### config.mk
export PLATFORM = ihp-sg13g2
export DESIGN_NAME = tdm_mux
export DESIGN_NICKNAME = d
export VERILOG_FILES = /design/src/rtl/tdm_mux.sv
export SDC_FILE = /design/constraint.sdc
export NUM_CORES = 1
export LEC_CHECK = 0
export BUFFER_PORTS_ARGS = -buffer_cell sg13g2_buf_2
export CAP_MARGIN = 25
export CORE_AREA = 20 20 83 86
export DETAILED_ROUTE_END_ITERATION = 10
export DIE_AREA = 0 0 103 106
export HOLD_SLACK_MARGIN = 0.06
export SLEW_MARGIN = 10
export SYNTH_ARGS = -nofsm -noshare
export SYNTH_HDL_FRONTEND = slang
export SYNTH_SLANG_ARGS = --single-unit
### constraint.sdc
create_clock -name clk -period 1.1 [get_ports clk]
set_clock_uncertainty 0.2 [all_clocks]
set_input_delay 0.275 -clock clk [delete_from_list [all_inputs] [get_ports clk]]
set_output_delay 0.275 -clock clk [all_outputs]
set_load 0.005 [all_outputs]
### src/rtl/tdm_mux.sv
// Round-robin time-division multiplexer: N_CH single-entry channel buffers
// drained one slot per enabled clock onto a registered output stream.
module tdm_mux #(
  parameter  int unsigned N_CH  = 4,
  parameter  int unsigned W     = 1,
  localparam int unsigned SEL_W = $clog2(N_CH)
) (
  input  logic              clk,
  input  logic              rst_n,
  input  logic              en,
  input  logic [N_CH*W-1:0] in_data,
  input  logic [N_CH-1:0]   in_valid,
  output logic [N_CH-1:0]   in_ready,
  output logic [W-1:0]      Y,
  output logic [SEL_W-1:0]  Sel,
  output logic              out_valid,
  output logic              frame_sync
);

  logic [SEL_W-1:0]          slot_q, slot_d;
  logic [N_CH-1:0]           full_q, full_d;
  logic [N_CH-1:0][W-1:0]    hold_q, hold_d;
  logic [W-1:0]              y_q, y_d;
  logic [SEL_W-1:0]          sel_q, sel_d;
  logic                      out_valid_q, out_valid_d;
  logic                      frame_sync_q, frame_sync_d;

  // A full channel only reopens in the cycle its own slot is being drained.
  always_comb begin
    for (int unsigned i = 0; i < N_CH; i++) begin
      in_ready[i] = ~full_q[i] | (en & (slot_q == SEL_W'(i)));
    end
  end

  always_comb begin
    slot_d       = slot_q;
    full_d       = full_q;
    hold_d       = hold_q;
    y_d          = y_q;
    sel_d        = sel_q;
    out_valid_d  = out_valid_q;
    frame_sync_d = frame_sync_q;

    if (en) begin
      y_d               = full_q[slot_q] ? hold_q[slot_q] : '0;
      out_valid_d       = full_q[slot_q];
      sel_d             = slot_q;
      frame_sync_d      = (slot_q == '0);
      full_d[slot_q]    = 1'b0;
      slot_d            = slot_q + SEL_W'(1);
    end

    // Loads come after the drain so a same-slot refill keeps the channel full.
    for (int unsigned i = 0; i < N_CH; i++) begin
      if (in_valid[i] && in_ready[i]) begin
        hold_d[i] = in_data[i*W +: W];
        full_d[i] = 1'b1;
      end
    end
  end

  always_ff @(posedge clk or negedge rst_n) begin
    if (!rst_n) begin
      slot_q       <= '0;
      full_q       <= '0;
      hold_q       <= '0;
      y_q          <= '0;
      sel_q        <= '0;
      out_valid_q  <= 1'b0;
      frame_sync_q <= 1'b0;
    end else begin
      slot_q       <= slot_d;
      full_q       <= full_d;
      hold_q       <= hold_d;
      y_q          <= y_d;
      sel_q        <= sel_d;
      out_valid_q  <= out_valid_d;
      frame_sync_q <= frame_sync_d;
    end
  end

  assign Y          = y_q;
  assign Sel        = sel_q;
  assign out_valid  = out_valid_q;
  assign frame_sync = frame_sync_q;

endmodule

==> results of run 1 <==
worst paths after layout:
kind / end / start / slack [ns] / cells past startpoint
max: in_ready[2] / slot_q[0] / -0.10 / 3
min: hold_q[3] / in_data[3] / 0.09 / 2
max reg2reg: out_valid / slot_q[1] / 0.01 / 5
min reg2reg: Sel[0] / Sel[0] / 0.09 / 2
max in group asynchronous: full_q[2] / rst_n / 0.43 / 2
min in group asynchronous: Sel[1] / rst_n / 0.15 / 1
logic make-up after synthesis:
kind of cell / Yosys count / share of synthesized area (%)
AOI/OAI and AO/OA: 6 / 4.380
muxes: 11 / 16.35
and+or+nand+nor: 15 / 11.39
xor gates and xnor gates: 2 / 2.336
DFF: 15 / 59.12
buffers and inverters: 4 / 6.423
power by group through the flow:
stage               logic (W)  registers [W]  clock network (W)
floorplan            0.000360        0.00110                  0
detailed placement   0.000550        0.00112                  0
global placement     0.000543        0.00111                  0
global route         0.000681        0.00113           0.000238
CTS                  0.000609        0.00112           0.000215
finish               0.000609        0.00111           0.000207
state kept, by name (all words and copies together), names as in the netlist:
signal      cells
slot_q          2
Sel             2
frame_sync      1
Y               1
full_q          4
out_valid       1
hold_q          4
layout by cell type (no fill, tap or decap), drive strengths merged:
cell         Yosys  layout
xnor2            1       1
nand4            1       1
buf              2      41
dfrbpq          15      15
o21ai            6       6
nand2b           7       7
mux2            11      11
xor2             1       1
dlygate4sd3      0       5
nand2            5       5
nand3b           1       1
inv              2       3
nand3            1       1
routing by layer:
metal | part of all wire (%) | track usage, % | vias to the layer above | wire (um)
Metal5 | 0 | 0 | - | 0
Metal4 | 0.63 | 0 | 0 | 13
Metal3 | 51 | 5.695 | 2 | 1049
Metal2 | 48 | 6.667 | 206 | 999
Metal1 | - | - | 283 | -
critical path, cell delays in order, from the launching register on:
cell and delay (ns):
sg13g2_dfrbpq_2 0.20, sg13g2_nand2b_2 0.12, sg13g2_o21ai_1 0.12, sg13g2_buf_2 0.11
repair_timing:
item,in CTS,in global routing
endpoints found under the hold margin,4,1
setup buffers,7,2
gates resized for setup,5,4
setup endpoints to repair,4,7
hold buffers,4,1
pin swaps,6,4
per-stage QoR:
stage	setup TNS [ns]	total power [W]	setup slack, ns
2_1_floorplan	0	0.001459	0.01488
3_3_place_gp	-0.3460	0.001656	-0.08418
3_5_place_dp	-0.4869	0.001668	-0.1021
4_1_cts	-0.3894	0.001941	-0.1183
5_1_grt	-0.6636	0.002049	-0.1895
6_report	-0.3256	0.001927	-0.1015
cell type report:
class                   count  area share [%]
multi-input cells          34           26.77
clock buffers               5           2.765
flip-flops and latches     15           45.02
inverters                   2          0.6637
clock inverters             1          0.3319
repair buffers             41           24.45
==> parameters.txt, run 1 <==
Parameter                              Value

Run status
  Outcome    finished with violations
  Failing checks    setup timing

Floorplan
  Placeable core area    ~3800 sq um
  Die span in x    103 um
  Die span in y    106 um
  Top-level I/O count    20
  Std-Cell Rows    16
  Die Area    around 11000 sq um
  Effective utilization at floorplan    32.93%
  Number of well taps    0

Placed design
  Number of cells after detailed placement    81
  Final HPWL DP    about 1600 um
  Placed inst area    1446 sq um
  Port buffer count    19
  RePlAce Congestion    roughly 0.5

Cells and area
  Fill cell instance count of the final layout    roughly 220
  Antenna diode instance count    0
  Number of nets in the layout    110
  Final cell utilization of the core    between 40% and 50%
  Layout overhead on the synthesized area    31.97%
  Final cell count without fillers    98
  Total area of sequential cells    about 740 sq um
  Multi-input logic area    ~440 sq um
  Fraction of layout cells with a size suffix above 1    between 30% and 40%
  Fin area    around 1600 sq um

STA
  Fmax    832.3 MHz
  Ratio of final minimum period to clock period    109.2%
  Worst relative slew slack    94.79%
  Final hold slack    ~0.087 ns
  Setup violators final    4
  Setup repair after global routing missed its margin    true
  Final worst setup slack    -0.1015 ns
  Pins over their fanout limit    0
  Slew @ Worst Pin    0.1308 ns
  Slew Limit Fails    0
  Number of failing hold endpoints at the final stage    0
  Post-layout minimum cycle time    1.201 ns

CTS
  Clock sinks    15
  Clock buffer count from CTS    5
  CTS tree    done
  Clock root cell    sg13g2_buf_2
  Maximum number of buffers from clock root to sink    2
  Depth of the CTS H-tree    2
  Register clock-pin slew on the reported worst setup and hold paths    approximately 0.040 ns
  Clock insertion delay at the later pin of the skew report    roughly 0.18 ns

Min path
  Class of the tightest hold or removal check    in2reg

Yosys
  Top FF cell, synth    sg13g2_dfrbpq_1
  Per-instance average area after synthesis    around 23 sq um
  Leading cell types by total area after synthesis    sg13g2_dfrbpq_1 (59%), sg13g2_mux2_1 (13%), sg13g2_nand2b_1 (4.4%), sg13g2_o21ai_1 (4.4%), sg13g2_buf_16 (3.6%)
  Number of standard cells after synthesis    53
  Syn. warnings    1
  Sequential-to-total area share from yosys stat    59.12%
  Area share of the largest cell type after synthesis    59.12%
  Synthesized area    1243 sq um
  Number of distinct library cell variants in the gate-level netlist after synthesis    16
  Number of register bits inferred by synthesis    15
  Most used standard cell by instance count after synthesis    sg13g2_dfrbpq_1
  Commonest cells post-synth    sg13g2_dfrbpq_1 (15), sg13g2_mux2_1 (9), sg13g2_nand2b_1 (6), sg13g2_o21ai_1 (6), sg13g2_nand2_1 (4)
  Yosys top cell by area    sg13g2_dfrbpq_1
  Synthesized netlist net count    64

Run
  Max Cap Violations    0

Detailed routing
  Wire length per cell    21.05 um
  Number of nets still failing antenna checks after routing    0
  Vias    491
  Drt first pass iters    4
  Number of DRC markers after the initial detailed-route iteration    12
  Routed WL    approximately 2100 um
  Drt drc    0
  Post-detailed-route via-to-cell ratio    5.010

Power
  Switching power    0.0004255 W
  Share of total power in combinational logic    31.6%
  Portion of total power attributed to sequential cells    57.7%
  Int Power    about 0.0015 W
  Total power density per cell area    between 1000 and 1500 nW/um^2
  Peak supply drop    between 0.008 and 0.009 V
  Clock network fraction of total power    10.7%
  Leakage Power    roughly 150 nW
  Net Sw Frac    22.08%

GRT
  Pin count of the biggest net entering global routing    9
  Via count of the first global-routing pass    561
  Wire length of the first global-routing pass    3427 um
  GR Overflow Total    0
  Antenna violations before repair    0
  GR Util All Layers    3.063%

Worst setup path
  Top fanout value on the critical path    3
  Crit path kind    reg2out
  Crit path capture type    output pin
  Req. time, crit path    0.62 ns
  Worst endpoint data arrival time    0.73 ns
  Launching element type of the critical path    flop
Power figures use the tool's default switching activity.
==> run 2, diff against run 1 <==
- CORE_AREA: 20 20 83 86 -> 20 20 86 89
- DIE_AREA: 0 0 103 106 -> 0 0 106 109
==> run 2 against run 1 <==
The run still ends with setup timing unresolved. Total power increased by 5.1%. Worst hold slack worse by 0.0032 ns. Combinational power is 15% higher. Non-clock buffer count increased by 3. First-iteration DRC count increased by 8.3%. Fmax decreased by 1.3%. Clock power barely moved. Wire length is 11% higher. Utilization shrank 4.0 points. Count of clock-buffer cells in the layout unchanged. Critical path depth is the same. Largest power group unchanged.
==> parameters.txt, run 2 (same netlist as run 1, synthesis figures left out) <==
Parameter                              Value

STA
  Fmax    821.9 MHz (-1.3%)
  Pins over their fanout limit    0 (unchanged)
  Slew Limit Fails    0 (unchanged)
  Slew @ Worst Pin    0.1366 ns (+0.005830 ns)
  Number of failing hold endpoints at the final stage    0 (unchanged)
  Post-layout minimum cycle time    1.217 ns (+0.01528 ns)
  Ratio of final minimum period to clock period    110.6% (+1.4 points)
  Setup repair after global routing missed its margin    true
  Final worst setup slack    -0.1167 ns (-0.01527 ns)
  Setup violators final    4 (unchanged)
  Worst relative slew slack    94.55% (-0.23 points)

Worst setup path
  Largest stage delay on the critical path    0.20 ns (about the same)
  Top fanout value on the critical path    3 (unchanged)
  Crit path capture type    output pin
  Crit path kind    reg2out
  Req. time, crit path    0.62 ns (about the same)
  Critical Path Slowest Stage Cell    sg13g2_dfrbpq_2
  Setup slack of the worst register-to-register path    0.01 ns (about the same)
  Sequence of cells on the critical path    nand2b_2 -> o21ai_1 -> buf_2
  Worst endpoint data arrival time    0.74 ns (about the same)
  Launching element type of the critical path    flop
  Depth of the worst register-to-register path    5 (unchanged)

Floorplan
  Number of well taps    0 (unchanged)
  Die span in x    106 um (+2.9%)
  Die Area    11550 sq um (+5.8%)
  Effective utilization at floorplan    29.41% (-3.5 points)
  Die span in y    109 um (+2.8%)
  Top-level I/O count    20 (unchanged)
  Placeable core area    4226 sq um (+12%)
  Std-Cell Rows    17 (+1)

CTS
  Clock buffer count from CTS    5 (unchanged)
  Depth of the CTS H-tree    2 (unchanged)
  Register clock-pin slew on the reported worst setup and hold paths    0.05 ns (about the same)
  CTS tree    done
  Maximum number of buffers from clock root to sink    2 (unchanged)
  Clock sinks    15 (unchanged)
  Clock root cell    sg13g2_buf_2
  Clock insertion delay at the later pin of the skew report    0.18 ns (about the same)

Cells and area
  Layout overhead on the synthesized area    34.31%
  Antenna diode instance count    0 (unchanged)
  Most frequent standard cell in the layout excluding fill and tap cells    sg13g2_buf_2
  Multi-input logic area    439.1 sq um (unchanged)
  Fraction of layout cells with a size suffix above 1    37.62% (-1.2 points)
  Largest registers    full_q: 4 flops, hold_q: 4 flops
  Total area of sequential cells    738.5 sq um (unchanged)
  Fin area    1669 sq um (+1.8%)
  Number of nets in the layout    113 (+2.7%)
  Fill cell instance count of the final layout    270 (+22%)
  Top library cells by usage in the layout, fill and taps aside    sg13g2_buf_2 (24), sg13g2_buf_1 (18), sg13g2_dfrbpq_1 (13), sg13g2_mux2_1 (9)

Placed design
  Final HPWL DP    1747 um (+9.0%)
  Port buffer count    19 (unchanged)
  Placed inst area    1442 sq um (-0.25%)
  RePlAce Congestion    0.4871 (-2.4%)
  Pre-CTS setup slack    -0.09160 ns (+0.01046 ns)

GRT
  Pin count of the biggest net entering global routing    9 (unchanged)
  GR Util All Layers    3.000% (-0.064 points)
  Via count of the first global-routing pass    582 (+3.7%)
  Wire length of the first global-routing pass    3556 um (+3.8%)
  Antenna violations before repair    0 (unchanged)
  GR Overflow Total    0 (unchanged)

Detailed routing
  Number of DRC markers after the initial detailed-route iteration    13 (+1)
  Number of nets still failing antenna checks after routing    0 (unchanged)
  Wire length per cell    22.61 um (+7.4%)
  Drt first pass iters    4 (unchanged)
  Post-detailed-route via-to-cell ratio    4.881 (-2.6%)
  Vias    493 (+0.41%)
  Routed WL    2284 um (+11%)
  Drt drc    0 (unchanged)

Run status
  Outcome    finished with violations
  Failing checks    setup timing

Min path
  Number of cells traversed by the worst hold path    2 (unchanged)
  Class of the tightest hold or removal check    in2reg

Power
  Leakage Power    169.4 nW (+17%)
  Total power density per cell area    1213 nW/um^2 (+3.2%)
  Peak supply drop    0.005794 V (-31%)

Run
  Max Cap Violations    0 (unchanged)
==> run 2: worst max-delay path: cells and delay by family, from the launching register on <==
family	cells	cell delay (ns)
DFF	1	0.20
AOI/OAI and AO/OA	1	0.13
and+or+nand+nor	1	0.12
buffers and inverters	1	0.11
==> run 2: final cells by class <==
cell class	count	share of cell area, %
inverter	2	0.7609
multi-input combinational	34	26.30
clock buffer	5	2.717
timing repair buffer	44	25.65
sequential	15	44.24
clock inverter	1	0.3261
==> run 2: metal layers <==
metal	part of all wire [%]	wire length (um)	vias to the layer above	GRT usage, %
Metal2	57	1312	205	7.519
Metal4	0	0	0	0
Metal5	0	0	-	0
Metal3	43	971	0	4.765
Metal1	-	-	288	-
==> run 2: through the flow <==
step | cells | utilization [%] | hold WS, ns | power, W | setup TNS [ns]
2_1_floorplan | 53 | - | 0.07459 | 0.001459 | 0
6_report | 101 | 39.50 | 0.08392 | 0.002024 | -0.3647
3_3_place_gp | 81 | 34.13 | 0.07804 | 0.001662 | -0.3842
3_5_place_dp | 81 | 34.13 | 0.08374 | 0.001682 | -0.4482
4_1_cts | 99 | 38.30 | 0.06118 | 0.001977 | -0.4468
5_1_grt | 101 | 39.50 | 0.06090 | 0.002146 | -0.6767
==> run 2: path summary, 6_finish.rpt <==
| path | startpoint | end |
|---|---|---|
| worst max-delay path | slot_q[0] | in_ready[2] |
| worst min-delay path | in_data[1] | hold_q[1] |
| worst max register to register | slot_q[1] | out_valid |
| worst min register to register | Sel[0] | Sel[0] |
| max in group asynchronous | rst_n | hold_q[3] |
| min in group asynchronous | rst_n | slot_q[0] |
==> run 2: report_power, final <==
| part | switching (W) | internal, W | total (W) |
|---|---|---|---|
| logic | 0.000252 | 0.000447 | 0.000699 |
| registers | 0.0000841 | 0.00103 | 0.00112 |
| clock network | 0.000118 | 0.0000923 | 0.000210 |
==> run 2: repair_timing <==
action,CTS,global route
hold buffers,2,1
pin swaps,7,5
setup endpoints to repair,4,9
hold endpoints to repair,2,1
gates resized for setup,8,4
setup buffers,10,6
